--- src/rtl/lot_pkg.sv ---
// Shared types and sensor-vector encodings for the parking-lot gate arbiter.
package lot_pkg;

  typedef enum logic [1:0] {IDLE, GRANT_IN, GRANT_OUT, CLOSE} gate_state_t;
  typedef enum logic {DIR_IN, DIR_OUT} dir_t;

  // Sensor vectors are {outer_blk, inner_blk}.
  localparam logic [1:0] S_CLR  = 2'b00;
  localparam logic [1:0] S_OUT  = 2'b10;
  localparam logic [1:0] S_BOTH = 2'b11;
  localparam logic [1:0] S_IN   = 2'b01;

  // Vector expected at position idx of a passage; position 0 doubles as the final clear step.
  function automatic logic [1:0] seq_vec(input dir_t dir, input logic [1:0] idx);
    logic [1:0] v;
    case (idx)
      2'd0:    v = S_CLR;
      2'd1:    v = (dir == DIR_IN) ? S_OUT : S_IN;
      2'd2:    v = S_BOTH;
      default: v = (dir == DIR_IN) ? S_IN : S_OUT;
    endcase
    return v;
  endfunction

endpackage

--- src/rtl/car_pass_detector.sv ---
// Tracks one car through the outer/inner sensor pair in the requested direction.
module car_pass_detector
  import lot_pkg::*;
(
  input  logic       clk,
  input  logic       reset_n,
  input  logic       enable,
  input  dir_t       dir,
  input  logic       outer_blk,
  input  logic       inner_blk,
  output logic       advance,
  output logic       done,
  output logic [1:0] dbg_step
);

  logic [1:0] step;
  logic [1:0] step_nxt;
  logic [1:0] vec;

  // A held vector keeps the step; anything but the next vector restarts the passage.
  always_comb begin
    vec      = {outer_blk, inner_blk};
    advance  = 1'b0;
    done     = 1'b0;
    step_nxt = 2'd0;
    if (enable) begin
      if (vec == seq_vec(dir, step + 2'd1)) begin
        advance  = 1'b1;
        done     = (step == 2'd3);
        step_nxt = step + 2'd1;
      end else if (vec == seq_vec(dir, step)) begin
        step_nxt = step;
      end
    end
  end

  always_ff @(posedge clk or negedge reset_n) begin
    if (!reset_n) step <= 2'd0;
    else          step <= step_nxt;
  end

  assign dbg_step = step;

endmodule

--- src/rtl/lot_gate_arbiter.sv ---
// Shares one lot gate between entry and exit lanes, counts passing cars and tracks occupancy.
module lot_gate_arbiter
  import lot_pkg::*;
#(
  parameter int CAPACITY = 25,
  parameter int COUNT_W  = 5,
  parameter int TIMEOUT  = 8
) (
  input  logic               clk,
  input  logic               reset_n,
  input  logic               entry_req,
  input  logic               exit_req,
  input  logic               outer_blk,
  input  logic               inner_blk,
  output logic               gate_open,
  output logic               entry_grant,
  output logic               exit_grant,
  output logic               car_entered,
  output logic               car_exited,
  output logic               grant_abort,
  output logic [COUNT_W-1:0] occupancy,
  output logic               lot_full,
  output logic               lot_empty,
  output gate_state_t        dbg_state
);

  localparam int TW = $clog2(TIMEOUT);
  localparam logic [COUNT_W-1:0] CAP = COUNT_W'(CAPACITY);
  localparam logic [TW-1:0] IDLE_LAST = TW'(TIMEOUT - 1);

  gate_state_t        state, state_nxt;
  dir_t               last_served, last_nxt;
  logic [TW-1:0]      idle_cnt, idle_nxt;
  logic [COUNT_W-1:0] occ_nxt;
  logic               entered_nxt, exited_nxt, abort_nxt;
  logic               el_in, el_out;
  logic               det_en, det_adv, det_done;
  logic [1:0]         det_step;
  dir_t               det_dir;

  assign det_en  = (state == GRANT_IN) || (state == GRANT_OUT);
  assign det_dir = (state == GRANT_OUT) ? DIR_OUT : DIR_IN;
  assign el_in   = entry_req & ~lot_full;
  assign el_out  = exit_req & ~lot_empty;

  car_pass_detector u_det (
    .clk      (clk),
    .reset_n  (reset_n),
    .enable   (det_en),
    .dir      (det_dir),
    .outer_blk(outer_blk),
    .inner_blk(inner_blk),
    .advance  (det_adv),
    .done     (det_done),
    .dbg_step (det_step)
  );

  always_comb begin
    state_nxt   = state;
    last_nxt    = last_served;
    idle_nxt    = idle_cnt;
    occ_nxt     = occupancy;
    entered_nxt = 1'b0;
    exited_nxt  = 1'b0;
    abort_nxt   = 1'b0;
    case (state)
      IDLE: begin
        idle_nxt = '0;
        // Under contention the lane that was not served last wins.
        if (el_in && (!el_out || last_served == DIR_OUT)) begin
          state_nxt = GRANT_IN;
          last_nxt  = DIR_IN;
        end else if (el_out) begin
          state_nxt = GRANT_OUT;
          last_nxt  = DIR_OUT;
        end
      end
      GRANT_IN, GRANT_OUT: begin
        if (det_done) begin
          state_nxt = CLOSE;
          if (state == GRANT_IN) begin
            entered_nxt = 1'b1;
            if (occupancy != CAP) occ_nxt = occupancy + COUNT_W'(1);
          end else begin
            exited_nxt = 1'b1;
            if (occupancy != '0) occ_nxt = occupancy - COUNT_W'(1);
          end
        end else if (det_adv) begin
          idle_nxt = '0;
        end else if (det_step == 2'd0) begin
          if (idle_cnt == IDLE_LAST) begin
            abort_nxt = 1'b1;
            state_nxt = CLOSE;
          end else begin
            idle_nxt = idle_cnt + TW'(1);
          end
        end
      end
      default: state_nxt = IDLE;
    endcase
  end

  always_ff @(posedge clk or negedge reset_n) begin
    if (!reset_n) begin
      state       <= IDLE;
      last_served <= DIR_OUT;
      idle_cnt    <= '0;
      occupancy   <= '0;
      entry_grant <= 1'b0;
      exit_grant  <= 1'b0;
      gate_open   <= 1'b0;
      car_entered <= 1'b0;
      car_exited  <= 1'b0;
      grant_abort <= 1'b0;
    end else begin
      state       <= state_nxt;
      last_served <= last_nxt;
      idle_cnt    <= idle_nxt;
      occupancy   <= occ_nxt;
      entry_grant <= (state_nxt == GRANT_IN);
      exit_grant  <= (state_nxt == GRANT_OUT);
      gate_open   <= (state_nxt == GRANT_IN) || (state_nxt == GRANT_OUT);
      car_entered <= entered_nxt;
      car_exited  <= exited_nxt;
      grant_abort <= abort_nxt;
    end
  end

  assign lot_full  = (occupancy == CAP);
  assign lot_empty = (occupancy == '0);
  assign dbg_state = state;

endmodule

--- config.mk ---
export PLATFORM = asap7
export DESIGN_NAME = lot_gate_arbiter
export DESIGN_NICKNAME = d
export VERILOG_FILES = /design/src/rtl/lot_pkg.sv /design/src/rtl/car_pass_detector.sv /design/src/rtl/lot_gate_arbiter.sv
export SDC_FILE = /design/constraint.sdc
export NUM_CORES = 1
export LEC_CHECK = 0
export BUFFER_PORTS_ARGS = -buffer_cell BUFx3_ASAP7_75t_R
export CORE_ASPECT_RATIO = 1.75
export CORE_MARGIN = 1.5
export CORE_UTILIZATION = 50
export CORNER = TC
export DETAILED_ROUTE_END_ITERATION = 8
export GPL_ROUTABILITY_DRIVEN = 0
export PLACE_DENSITY = 0.72
export SLEW_MARGIN = 20
export SYNTH_ARGS = -nofsm -noshare
export SYNTH_HDL_FRONTEND = slang
export SYNTH_SLANG_ARGS = --single-unit
--- constraint.sdc ---
# times in ps, capacitances in fF
create_clock -name clk -period 960 [get_ports clk]
set_clock_uncertainty 5 [all_clocks]
set_input_delay 144 -clock clk [delete_from_list [all_inputs] [get_ports clk]]
set_output_delay 144 -clock clk [all_outputs]
set_load 1 [all_outputs]
; Word level (Yosys, flattened, before mapping)
; Index checks and enable logic that the tools add are counted.
[word_totals]
memories = 0
in_bits = 6
out_inout_bits = 15
latchBits = 0
word_cells = 98
mem_bits_rw = 0
mem_bits_ro = 0
reg_bits = 19
[classes]
order_cmp = 0
addsub = 4
n_mul = 0
reduce_logical = 17
bitwise_logic = 4
n_eq_ne = 19
shifts = 0
div_mod_pow = 0
n_mux = 43
[ops]
columns = cell, n
row1 = $mux W2, 14
row2 = $mux W1, 18
row3 = $mux W5, 3
row4 = $mux W3, 4
row5 = $pmux W2 S3, 2
row6 = $eq A2 B2 Y1 const B, 5
row7 = $eq A2 B1 Y1 const B, 4
row8 = $reduce_and A4 Y1, 2
row9 = $logic_not A2 Y1, 3
row10 = $ne A3 B2 Y1 const B, 2
row11 = $pmux W3 S2, 1
row12 = $reduce_bool A2 Y1, 3
row13 = $add A5 B1 Y5 const B, 1
row14 = $eq A5 B5 Y1 const B, 1
row15 = $logic_not A5 Y1, 1
row16 = $ne A5 B5 Y1 const B, 1
row17 = $reduce_bool A5 Y1, 1
row18 = $sub A5 B1 Y5 const B, 1
row19 = $eq A2 B2 Y1, 2
row20 = $pmux W2 S2, 1
row21 = $add A3 B1 Y3 const B, 1
row22 = $eq A3 B3 Y1 const B, 1
row23 = $logic_or A1 B1 Y1, 3
row24 = $ne A3 B3 Y1 const B, 1
row25 = other kinds (9), 11

; Longest topological paths before layout
; Gate-level depths: netlist of run 1.
[depth]
depth_word = 13
mapped_depth = 9
depth_no_buf = 8

; Hierarchy
; From an unflattened synthesis of run 1, not the netlist that was laid out.
[unflattened]
cells_unflattened = 128
hier_area_um2 = 17.569
[modules_own_cells]
columns = module, cells_each, n_inst, seq_area_each_um2, area_per_inst_um2
row1 = lot_gate_arbiter, 99, 1, 6.444, 14.318
row2 = car_pass_detector, 29, 1, 0.758, 3.251

; Worst setup path after synthesis of run 1
; Ideal clock, no wire load.
[synth_timing]
kind = input to register
startpoint = in outer_blk
endpoint = reg occupancy[4]
arrival_time_ps = 323.0
path_buffers = 2
required_ps = 926.9
setup_slack_ps = 603.9
cell_stages = 7
path_cell_list = BUFx3 -> OR4x1 -> NOR2x2 -> OA211x2 -> BUFx6f -> OA21x2 -> XNOR2x1
[synth_via]
elab_chain_len = 4
[synth_rtl]
columns = element, line_no
row1 = start: declaration, lot_gate_arbiter.sv:13  ; input logic outer_blk,
row2 = $eq A2 B2 Y1, car_pass_detector.sv:27  ; if (vec == seq_vec(dir, step + 2'd1)) begin
row3 = $mux W1, car_pass_detector.sv:27
row4 = $mux W1, car_pass_detector.sv:26  ; if (enable) begin
row5 = $reduce_and A4 Y1 (no line), -
row6 = end signal: assignment, lot_gate_arbiter.sv:119  ; occupancy <= occ_nxt;
row7 = end: declaration, lot_gate_arbiter.sv:21  ; output logic [COUNT_W-1:0] occupancy,
; No other way between the ends.
; A chain may end at the register's enable or synchronous reset.

; Worst setup path in the final report of run 1
[layout_timing]
startpoint = reg state[0] (netlist: dbg_state[0])
endpoint = reg occupancy[3]
[layout_via]
elab_chain_len = 9
word_cells_on_any_way = 16
[layout_rtl]
columns = element, line_no
row1 = start: declaration, lot_gate_arbiter.sv:31  ; gate_state_t state, state_nxt;
row2 = start signal: assignment, lot_gate_arbiter.sv:116  ; state <= state_nxt;
row3 = $eq A2 B2 Y1, "lot_gate_arbiter.sv:41, lot_gate_arbiter.sv:42, lot_gate_arbiter.sv:66"
row4 = $mux W1, lot_gate_arbiter.sv:42  ; assign det_dir = (state == GRANT_OUT) ? DIR_OUT : DIR_IN;
row5 = $mux W2 (on tied branches), "lot_pkg.sv:20, lot_pkg.sv:18"
row6 = $pmux W2 S3, lot_pkg.sv:16  ; case (idx)
row7 = $mux W2, car_pass_detector.sv:26
row8 = $eq A2 B2 Y1, car_pass_detector.sv:27
row9 = $mux W1, car_pass_detector.sv:27
row10 = $mux W1, car_pass_detector.sv:26
row11 = $reduce_and A4 Y1 (no line), -
; Several ways; a longest one is shown, not always the timed one. The select of a mux whose other input is x is not followed.

==> results of run 1 <==
==> final timing paths <==
kind / start / endpoint / slack, ps
setup / recovery: dbg_state[0] / occupancy[3] / 583
hold / removal: last_served / last_served / 52
setup reg to reg: dbg_state[0] / occupancy[3] / 583
hold reg to reg: last_served / last_served / 52
max in group asynchronous: reset_n / last_served / 825
min in group asynchronous: reset_n / car_exited / 87
==> registers in the layout (all words and copies together), names as in the netlist <==
name	count
occupancy	5
idle_cnt	3
dbg_state	2
u_det.dbg_step	2
car_entered	1
car_exited	1
entry_grant	1
exit_grant	1
gate_open	1
grant_abort	1
last_served	1
==> per-stage QoR <==
step | power [mW] | util | hold WS [ps]
floorplan | 0.09078 | - | 51.11
global placement | 0.09982 | 0.6068 | 53.26
finish | 0.1155 | 0.6178 | 52.47
CTS | 0.1155 | 0.6178 | 51.96
detailed placement | 0.1006 | 0.6068 | 54.05
global route | 0.1193 | 0.6178 | 54.62
==> cells by family (layout without fill, tap and decap cells) <==
group | count (synthesis) | count (layout) | synth area share
AOI/OAI and AO/OA | 34 | 34 | 0.2064
xor gates and xnor gates | 6 | 6 | 0.04960
adders and majority gates | 2 | 2 | 0.02042
buffers and inverters | 35 | 51 | 0.1094
DFF | 19 | 19 | 0.3603
other | 1 | 19 | 0.002188
and+or+nand+nor | 50 | 50 | 0.2516
==> cell usage in the layout, fill, tap and decap left out, drive strengths merged, types with 6 or more instances in the layout <==
master and count:
INV 27, BUF 24, DFFASRHQN 19, TIEHI 19, AND2 11, OA21 9
AND3 8, OR3 6, OAI21 6, XNOR2 6
==> power groups by stage <==
| stage | Clock [mW] | Sequential [mW] | Combinational, mW |
|---|---|---|---|
| after CTS | 0.0153 | 0.0372 | 0.0630 |
| after global routing | 0.0160 | 0.0378 | 0.0655 |
| after global placement | 0 | 0.0376 | 0.0622 |
| after detailed placement | 0 | 0.0379 | 0.0627 |
| final | 0.0155 | 0.0371 | 0.0628 |
| after floorplan | 0 | 0.0329 | 0.0579 |
==> per-layer routing <==
metal,up-vias,GRT usage,share of wire
M3,51,0.1322,0.61
M7,-,0,0
M6,0,0,0
M2,799,0.09021,0.31
M5,0,0.01701,0.035
M4,16,0.01472,0.045
M1,532,-,-
==> cell type report <==
cell class	count	area, um2
tie	19	0.8311
timing repair buffer	20	1.750
inverter	27	1.268
fill	225	14.71
clock buffer	4	0.4228
multi-input combinational	92	10.56
sequential	19	7.203
tap	60	1.750
==> worst register-to-register path: cells and delay by family (launching register included) <==
kind / cells / stage delay [ps]
xor gates and xnor gates: 2 / 57
adders and majority gates: 2 / 78
buffers and inverters: 2 / 49
DFF: 1 / 109
and+or+nand+nor: 2 / 64
==> results by stage, run 1 <==
Synth:
- The leading register cell type out of synthesis is DFFASRHQNx1.
- Synthesis inferred 19 register bits.
- The count of cell types in the netlist is 38.
- The synthesized area per cell is 0.1360 um2.
- Yosys instantiated no cell more often than INVx1.
- The biggest area consumer among synthesized cells is DFFASRHQNx1.
- Of the synthesized area, sequential elements account for 0.3603.
- For this run, the number of Yosys warnings is 1.
- After synthesis, the most frequently instantiated cells are INVx1 (24), DFFASRHQNx1 (19), AND2x2 (10).
- Synthesis produced a netlist whose cell count is 147.
- Counting flops with an async set or reset pin after synthesis yields a share of 1.000.
- The synthesized cell area is between 15 and 20 um2.
- The area fraction of the dominant cell type after synthesis is 0.3603.
- By area the synthesized netlist is led by DFFASRHQNx1 (36%), INVx1 (5.3%), OA21x2 (4.6%).

Clock tree:
- The number of clock buffers inserted by TritonCTS is 3.
- The H-tree level count is 1.
- CTS placed an instance of BUFx2 at the clock tree root.
- The clock latency of the later-clocked register in the worst-skew pair is approximately 48 ps.
- After clock tree synthesis, the clock-pin slew on the worst setup and hold paths is 36 ps.
- Counting every sink on the clock net gives 19.
- No sink is reached through more buffers than the 2 on the longest clock path.
- The clock tree from TritonCTS is done.
- Once the clock tree was built, the resizer swapped 0 gates to a different size.
- In this run the post-CTS setup repair buffer count came out at 0.
- The total of hold buffers inserted after clock tree synthesis is 0.

Worst setup path:
- By startpoint and endpoint, the worst setup path is classified as flop to flop.
- The number of buffers and inverters on the critical path is 2.
- In this design, the critical path's most frequently occurring cell is FAx1.
- The gate family responsible for the most delay along the worst path is flip-flops.
- The kind of start point of the critical path is a flop.
- The endpoint type of the worst setup path is a flop.
- The critical path goes through INVx5 -> AND2x2 -> INVx2 -> FAx1 -> FAx1 -> XNOR2x2 -> AND2x4 -> XNOR2x1.
- The slowest stage of the critical path belongs to the cell DFFASRHQNx1.
- The critical path crosses 8 cells after its start point.
- For the worst flop-to-flop path, the logic depth is 8.
- The critical path arrival is 404 ps.
- The largest fanout on the critical path is 12.
- STA puts the critical path data required time at 988 ps.
- The biggest cell delay along the critical path is roughly 110 ps.

GRT:
- The largest net degree at the start of global routing is 20.
- The number of global-route vias before repair is 1370.
- Summed over all layers, the global routing overflow is 0.
- The first global-routing pass estimated 610 um of wire.
- The total track usage is 0.05337.

Floorplanning:
- The standard-cell row count is 30.
- The die outline area is 88.39 um2.
- The area inside the core boundary is 38.49 um2.
- The die boundary width is slightly below 8 um.
- In this run the count of I/O pins placed on the die edge is 21.
- The die span in y is 11.36 um.
- For this configuration, the core starts out at a cell density of 0.5193.

Power:
- The total power divided by cell area is 4855 nW/um2.
- The net switching power is 46.89 uW.
- The relative contribution of the clock network to total power is 0.134.
- The cell internal power dissipation is 68.56 uW.
- The analysis attributes to cell leakage a power of 18.16 nW.
- The largest vdd supply drop is 1.335 mV.
- The share of total power in combinational logic is 0.544.
- The share of total power dissipated in sequential elements is 0.322.
- Of the total power, the share spent switching nets is 0.4061.

Routing:
- The number of detailed-routing iterations run before antenna repair is 3.
- Summed over all nets, wire length on M3 after detailed routing comes to 228 um.
- The remaining antenna violation count after routing is 0.
- After detailed routing, the number of vias per cell comes to 5.801.
- The total number of vias is 1398.
- In the final routing, the length of wire on M2 measures 116 um.
- After detailed routing, the average wire length per cell comes to approximately 1.6 um.
- Wire segments on M4 add up to 17 um in the final route.
- The DRC violation count after routing is 0.
- The iteration-0 DRC count of the detailed router is 41.
- Summed over all layers, the routed wires come to around 380 um.

Timing:
- Setup violations remaining at the end of the flow were counted as 0.
- The transition at the pin with the smallest max-transition slack is 112.2 ps.
- Setup repair after global routing left no endpoint under its margin.
- Based on the critical path, the design can be clocked at up to 2653 MHz.
- The final setup TNS is 0 ps.
- The routed design could run at a clock period as short as 376.9 ps.
- Once routing completed, OpenROAD measured the worst setup slack at 583.1 ps.
- The worst slew margin relative to its limit is 0.6493.
- The post-route clock period utilization is 0.3926.
- The max-slew violation count was 0.
- The final-report hold violation count is 0.

Hold path:
- The cell depth of the worst hold path is 1.
- The path type of the worst min-delay path is flop to flop.

Place:
- The number of placed instances, taps included, is 237.
- In this run the tool buffered the top-level ports with 20 buffer cells.
- The post-detailed-placement half-perimeter wirelength is 302.5 um.
- After detailed placement, the total cell area comes to 23.36 um2.
- Timing analysis after detailed placement gives a worst setup slack of ~580 ps.

Final layout:
- For this run, the post-layout net count is 190.
- The non-filler instance count after layout is 241.
- The number of diodes is 0.
- The share of layout cells above drive strength 1 is 0.3646.
- Relative to the synthesized area, the layout overhead comes to 18.97%.
- The final standard cell area without fillers is between 20 and 25 um2.

Run:
- The tool flagged a number of max-cap violations equal to 0.

Outcome:
- The run finished with clean final reports.
Note: power is estimated with default switching activity, not from simulation.
==> inputs of run 2 (changes only) <==
--- a/config.mk
+++ b/config.mk
@@ -12,7 +12,7 @@
 export CORNER = TC
 export DETAILED_ROUTE_END_ITERATION = 8
 export GPL_ROUTABILITY_DRIVEN = 0
-export PLACE_DENSITY = 0.72
+export PLACE_DENSITY = 0.75
 export SLEW_MARGIN = 20
 export SYNTH_ARGS = -nofsm -noshare
 export SYNTH_HDL_FRONTEND = slang
==> constraint.sdc (replaced) <==
# times in ps, capacitances in fF
create_clock -name clk -period 320 [get_ports clk]
set_clock_uncertainty 5 [all_clocks]
set_input_delay 48 -clock clk [delete_from_list [all_inputs] [get_ports clk]]
set_output_delay 48 -clock clk [all_outputs]
set_load 1 [all_outputs]
==> results by stage, run 2 (synthesis gave the netlist of run 1 again) <==
Worst setup path:
- The library cell contributing the largest single delay on the critical path is DFFASRHQNx1 (unchanged).
- The largest fanout on the critical path came to 6 (was 12).
- Series of cell instances along the critical path: INVx5 -> AND2x2 -> INVx2 -> FAx1 -> FAx1 -> XNOR2x2 -> AND2x4 -> XNOR2x1 (unchanged).
- The kind of start point of the critical path is a flop (unchanged).
- The type of the worst setup path was flop to flop (unchanged).
- The setup slack on the worst flop-to-flop path is 10 ps (was 583 ps).
- The endpoint type of the worst setup path is a flop (unchanged).
- The required arrival time at the worst endpoint is 344 ps (was 988 ps).
- The critical path arrival is 334 ps (was 404 ps).
- The most numerous cell on the critical path is FAx1 (unchanged).
- The biggest cell delay along the critical path is 82 ps (was 109 ps).

Hold path:
- The path type of the worst min-delay path is input pin to asynchronous set/reset pin (was flop to flop).

Clock tree:
- The clock tree from TritonCTS is done (unchanged).
- The register clock-pin slew on the reported worst setup and hold paths was 37 ps (was 36 ps).
- The H-tree level count is 1 (unchanged).
- The maximum number of buffers from clock root to sink is 2 (unchanged).
- The CTS root buffer is BUFx2 (unchanged).
- The total number of clock tree sinks was 19 (unchanged).
- The clock latency of the later-clocked register in the worst-skew pair is 47 ps (was 48 ps).
- The number of clock buffers inserted by TritonCTS came to 3 (unchanged).

Place:
- The number of buffers added on ports is 20 (unchanged).
- The placed instance count is 242 (was 237).
- The post-detailed-placement half-perimeter wirelength is 297.4 um (was 302.5 um).

GRT:
- The wire length of the first global-routing pass came to 607 um (was 610 um).
- The number of global-route vias before repair is 1344 (was 1370).
- The largest net degree at the start of global routing is 20 (unchanged).
- The total global routing overflow is 0 (unchanged).
- The total track usage is 0.05354 (was 0.05337).

Final layout:
- The non-filler instance count after layout is 247 (was 241).
- The flip-flop count of the largest register after layout came to 5 (unchanged).
- The layout-stage area growth over the synthesis result is 20.93% (was 18.97%).
- The number of nets in the final layout is 196 (was 190).
- The share of layout cells above drive strength 1 was 0.3850 (was 0.3646).
- The final core area utilization is 0.6280 (was 0.6178).
- The most common library cell in the layout ignoring fill and taps is BUFx3 (was INVx1).
- Top flop regs: occupancy (5), idle_cnt (3) (unchanged).
- The number of diodes is 0 (unchanged).
- The register containing the most flip-flops in the final layout is occupancy (unchanged).
- Commonest cells after routing, fill and taps aside: BUFx3 (25), INVx1 (24), DFFASRHQNx1 (19), TIEHIx1 (19), AND2x2 (10) (was INVx1 (24), BUFx3 (20), DFFASRHQNx1 (19), TIEHIx1 (19), AND2x2 (10)).

Power:
- The cell internal power dissipation was 200.2 uW (was 68.56 uW).
- The final total power is 342.2 uW (was 115.5 uW).
- The relative contribution of the clock network to total power was 0.103 (was 0.134).
- The portion of total power attributed to sequential cells is 0.296 (was 0.322).
- The share of total power in combinational logic was 0.601 (was 0.544).
- The largest vdd supply drop is 4.185 mV (was 1.335 mV).
- The total power divided by cell area is 14160 nW/um2 (was 4855 nW/um2).
- The leakage power is 18.83 nW (was 18.16 nW).
- The switching part of the total power is 0.4150 (was 0.4061).
- The net switching power is 142.0 uW (was 46.89 uW).

Timing:
- The worst slew margin relative to its limit is 0.7859 (was 0.6493).
- The worst hold slack was 5.738 ps (was 52.47 ps).
- The final-report hold violation count is 0 (unchanged).
- The transition at the pin with the smallest max-transition slack is 68.50 ps (was 112.2 ps).
- The max-slew violation count is 0 (unchanged).
- The fmax is 3223 MHz (was 2653 MHz).
- The post-route clock period utilization is 0.9695 (was 0.3926).
- The final setup TNS is 0 ps (unchanged).
- Unrepaired setup endpoints after global routing: false (unchanged).
- The number of failing setup endpoints in the final timing report is 0 (unchanged).
- The minimum period implied by the final worst setup slack is 310.2 ps (was 376.9 ps).

Floorplanning:
- The standard-cell row count is 30 (unchanged).
- The top-level I/O count is 21 (unchanged).
- The die boundary width was 7.779 um (unchanged).
- The die span in y is 11.36 um (unchanged).
- The die outline area is 88.39 um2 (unchanged).
- The initial core utilization came to 0.5193 (unchanged).
- The area inside the core boundary is 38.49 um2 (unchanged).

Routing:
- The wire length on M3 is 218 um (was 228 um).
- The total number of vias is 1392 (was 1398).
- The remaining antenna violation count after routing came to 0 (unchanged).
- The average wire per cell in the routed design is 1.470 um (was 1.556 um).
- The M2 wire length is 114 um (was 116 um).
- The ratio of routed vias to standard cells was 5.636 (was 5.801).
- The DRC violation count after routing was 0 (unchanged).
- The number of detailed-routing iterations run before antenna repair is 2 (was 3).
- The total length of routed wires is 363 um (was 375 um).
- The iteration-0 DRC count of the detailed router is 46 (was 41).
- The M4 wirelength from detailed routing is 20 um (was 17 um).

Run:
- The count of maximum capacitance violations is 0 (unchanged).

Outcome:
- Outcome: finished, final reports clean (unchanged).
[run 2: stage by stage]
stage / setup WS, ps / area [um2]
floorplan: 5.438 / 20.78
global placement: 18.55 / 23.79
detailed placement: 12.40 / 23.79
CTS: 9.216 / 24.17
global route: 1.794 / 24.17
finish: 9.760 / 24.17
[run 2: routing by layer]
| metal | GRT usage | vias up | part of all wire |
|---|---|---|---|
| M7 | 0 | - | 0 |
| M6 | 0 | 0 | 0 |
| M5 | 0.01843 | 0 | 0.028 |
| M4 | 0.01377 | 14 | 0.055 |
| M3 | 0.1294 | 55 | 0.60 |
| M2 | 0.09414 | 777 | 0.31 |
| M1 | - | 546 | - |
[run 2: power groups by stage]
stage	Sequential (mW)	Clock, mW	Combinational, mW
floorplan	0.0986	0	0.174
global placement	0.103	0	0.202
detailed placement	0.104	0	0.205
CTS	0.101	0.0360	0.206
global route	0.103	0.0381	0.216
finish	0.101	0.0353	0.206
[run 2: layout make-up]
type	instances	area (um2)
fillers	230	14.32
multi-input cells	92	10.56
flip-flops and latches	19	7.203
repair buffers	26	2.260
well taps	60	1.750
inverters	27	1.268
tie cells	19	0.8311
clock buffers	3	0.2187
clock inverters	1	0.08748
[run 2: worst max-delay path, delay by kind of cell (launching register included)]
family,cells,cell delay [ps]
DFF,1,82
and+or+nand+nor,2,44
xor gates and xnor gates,2,57
adders and majority gates,2,72
buffers and inverters,2,30
[run 2: repair_timing]
item	in CTS	in global routing
hold buffers	1	0
hold endpoints to repair	19	0
setup buffers	0	0
gates resized for setup	0	0
[run 2: final timing paths]
check,depth (start not counted),from,endpoint
worst max-delay path,8,dbg_state[0],occupancy[3]
worst min-delay path,2,reset_n,car_entered
worst max register to register,8,dbg_state[0],occupancy[3]
worst min register to register,1,last_served,last_served
max in group asynchronous,2,reset_n,last_served
min in group clk,3,outer_blk,u_det.dbg_step[0]
==> inputs of run 3 (changes only) <==
--- a/config.mk
+++ b/config.mk
@@ -6,13 +6,15 @@
 export NUM_CORES = 1
 export LEC_CHECK = 0
 export BUFFER_PORTS_ARGS = -buffer_cell BUFx3_ASAP7_75t_R
+export CELL_PAD_IN_SITES_DETAIL_PLACEMENT = 2
+export CELL_PAD_IN_SITES_GLOBAL_PLACEMENT = 2
 export CORE_ASPECT_RATIO = 1.75
 export CORE_MARGIN = 1.5
-export CORE_UTILIZATION = 50
+export CORE_UTILIZATION = 34
 export CORNER = TC
 export DETAILED_ROUTE_END_ITERATION = 8
 export GPL_ROUTABILITY_DRIVEN = 0
-export PLACE_DENSITY = 0.75
+export PLACE_DENSITY_LB_ADDON = 0.1
 export SLEW_MARGIN = 20
 export SYNTH_ARGS = -nofsm -noshare
 export SYNTH_HDL_FRONTEND = slang
==> results by stage, run 3 (synthesis gave the netlist of run 1 again) <==
Clock tree:
- The post-CTS repair timing setup buffer count is 0 (unchanged).
- The CTS root buffer is BUFx2 (unchanged).
- The clock tree from TritonCTS is done (unchanged).
- The number of clock buffers inserted by TritonCTS came to 3 (unchanged).
- The clock latency of the later-clocked register in the worst-skew pair came to 47 ps (about the same).
- The total number of clock tree sinks is 19 (unchanged).
- The H-tree level count is 1 (unchanged).
- The maximum number of buffers from clock root to sink is 2 (unchanged).
- The register clock-pin slew on the reported worst setup and hold paths came to 35 ps (was 37 ps).

Floorplanning:
- The initial core utilization is 0.3463 (was 0.5193).
- The top-level I/O count is 21 (unchanged).
- The die outline area was 115.6 um2 (was 88.39 um2).
- The die boundary width is 8.796 um (was 7.779 um).
- The area inside the core boundary was 57.72 um2 (was 38.49 um2).
- The standard-cell row count is 37 (was 30).
- The die span in y is 13.14 um (was 11.36 um).

Routing:
- The ratio of routed vias to standard cells was 5.441 (was 5.636).
- The average wire per cell in the routed design is 1.711 um (was 1.470 um).
- The total number of vias is 1431 (was 1392).
- The iteration-0 DRC count of the detailed router was 31 (was 46).
- The remaining antenna violation count after routing is 0 (unchanged).
- The total length of routed wires is 450 um (was 363 um).
- The number of detailed-routing iterations run before antenna repair came to 2 (unchanged).
- The DRC violation count after routing is 0 (unchanged).

Timing:
- The final-report hold violation count is 0 (unchanged).
- The worst slew margin relative to its limit is 0.7808 (was 0.7859).
- The number of failing setup endpoints in the final timing report is 0 (unchanged).
- The minimum period implied by the final worst setup slack is 302.3 ps (was 310.2 ps).
- Unrepaired setup endpoints after global routing: false (unchanged).
- The transition at the pin with the smallest max-transition slack was 70.14 ps (was 68.50 ps).
- The final setup slack of the worst path is 17.66 ps (was 9.760 ps).
- The final setup TNS is 0 ps (unchanged).
- The fmax is 3308 MHz (was 3223 MHz).
- The post-route clock period utilization is 0.9448 (was 0.9695).
- The worst hold slack is 7.336 ps (was 5.738 ps).
- The max-slew violation count is 0 (unchanged).

Worst setup path:
- The startpoint of the most critical setup path is dbg_state[0] (unchanged).
- The depth of the most critical reg-to-reg path came to 8 (unchanged).
- The end point of the critical path is occupancy[3] (unchanged).
- The type of the worst setup path is flop to flop (unchanged).
- The critical path arrival is 326 ps (was 334 ps).
- The kind of start point of the critical path was a flop (unchanged).
- The critical register-to-register path startpoint was dbg_state[0] (unchanged).
- The endpoint type of the worst setup path is a flop (unchanged).
- The library cell contributing the largest single delay on the critical path is DFFASRHQNx1 (unchanged).
- Series of cell instances along the critical path: INVx5 -> AND2x2 -> INVx2 -> FAx1 -> FAx1 -> XNOR2x2 -> AND2x4 -> XNOR2x1 (unchanged).
- The largest fanout on the critical path is 4 (was 6).
- The worst reg2reg path endpoint is occupancy[3] (unchanged).
- The required arrival time at the worst endpoint is 344 ps (about the same).
- The setup slack on the worst flop-to-flop path was 18 ps (was 10 ps).
- The most numerous cell on the critical path was FAx1 (unchanged).
- The biggest cell delay along the critical path came to 81 ps (was 82 ps).

Final layout:
- The filler cell count came to 385 (was 230).
- The share of layout cells above drive strength 1 is 0.3915 (was 0.3850).
- The register containing the most flip-flops in the final layout is occupancy (unchanged).
- The combined area of the multi-input logic cells is 10.56 um2 (unchanged).
- Top flop regs: occupancy (5), idle_cnt (3) (unchanged).
- The final standard cell area without fillers came to 24.87 um2 (was 24.17 um2).
- The number of nets in the final layout is 198 (was 196).
- Commonest cells after routing, fill and taps aside: BUFx3 (27), INVx1 (24), DFFASRHQNx1 (19), TIEHIx1 (19), AND2x2 (10) (was BUFx3 (25), INVx1 (24), DFFASRHQNx1 (19), TIEHIx1 (19), AND2x2 (10)).
- The most common library cell in the layout ignoring fill and taps is BUFx3 (unchanged).
- The layout-stage area growth over the synthesis result is 24.44% (was 20.93%).
- The flip-flop count of the largest register after layout is 5 (unchanged).
- The sequential cell area is 7.203 um2 (unchanged).
- The number of diodes is 0 (unchanged).

GRT:
- The total global routing overflow came to 0 (unchanged).
- The total track usage is 0.04988 (was 0.05354).
- The number of global-route vias before repair is 1529 (was 1344).
- The wire length of the first global-routing pass is 743 um (was 607 um).
- The largest net degree at the start of global routing is 20 (unchanged).

Power:
- The largest vdd supply drop was 4.480 mV (was 4.185 mV).
- The total power divided by cell area is 14410 nW/um2 (was 14160 nW/um2).
- The final total power is 358.4 uW (was 342.2 uW).
- The leakage power came to 19.42 nW (was 18.83 nW).

Place:
- The worst setup slack before clock tree synthesis is 19.47 ps (was 12.40 ps).
- The placed instance area is 24.38 um2 (was 23.79 um2).
- The post-detailed-placement half-perimeter wirelength is 367.6 um (was 297.4 um).
- The number of buffers added on ports came to 20 (unchanged).

Run:
- The count of maximum capacitance violations is 0 (unchanged).

Hold path:
- The path type of the worst min-delay path is input pin to asynchronous set/reset pin (unchanged).

Outcome:
- Outcome: finished, final reports clean (unchanged).
## run 3: changes by cell type in the layout (fill, tap and decap cells not counted)
| cell | change |
|---|---|
| INVx4 | -1 |
| BUFx3 | +2 |
| BUFx10 | +1 |
## run 3: worst min-delay path by stage
stage	start	to	slack, ps	depth (start not counted)
after detailed placement	reset_n	occupancy[4]	50	1
after global routing	reset_n	occupancy[4]	6	2
after CTS	reset_n	gate_open	8	2
after floorplan	reset_n	last_served	16	0
after global placement	reset_n	exit_grant	49	1
final	reset_n	occupancy[4]	7	2
## run 3: what timing repair did
item,in CTS,in global routing
hold endpoints to repair,19,0
gates resized for setup,0,0
hold buffers,1,0
## run 3: metrics by stage
stage | instances | utilization
final | 263 | 0.4309
after global routing | 263 | 0.4309
after CTS | 263 | 0.4309
after detailed placement | 258 | 0.4223
after global placement | 258 | 0.4223
after floorplan | 165 | -
## run 3: final cells by class
cell class	count	share of cell area
Clock buffer	4	0.01700
Inverter	27	0.05100
Multi-Input combinational cell	92	0.4244
Sequential cell	19	0.2896
Tap cell	74	0.08675
Tie cell	19	0.03341
Timing Repair Buffer	28	0.09789
## run 3: layer usage
layer | up-vias | wire [um] | GRT usage
M3 | 48 | 269 | 0.1223
M7 | - | 0 | 0
M5 | 0 | 11 | 0.01292
M1 | 549 | - | -
M4 | 15 | 21 | 0.01456
M2 | 819 | 147 | 0.08716
M6 | 0 | 0 | 0
## run 3: power breakdown
part	switching (mW)	internal, mW	leakage [nW]
Combinational	0.103	0.108	15.7
Sequential	0.0184	0.0825	3.17
Clock	0.0233	0.0228	0.512
## run 3: critical path, delay by kind of cell, from the launching register on
kind | cells | cell delay (ps)
simple gates | 2 | 42
fa+ha+maj | 2 | 73
xor+xnor | 2 | 56
flops | 1 | 81
buf+inv | 2 | 26
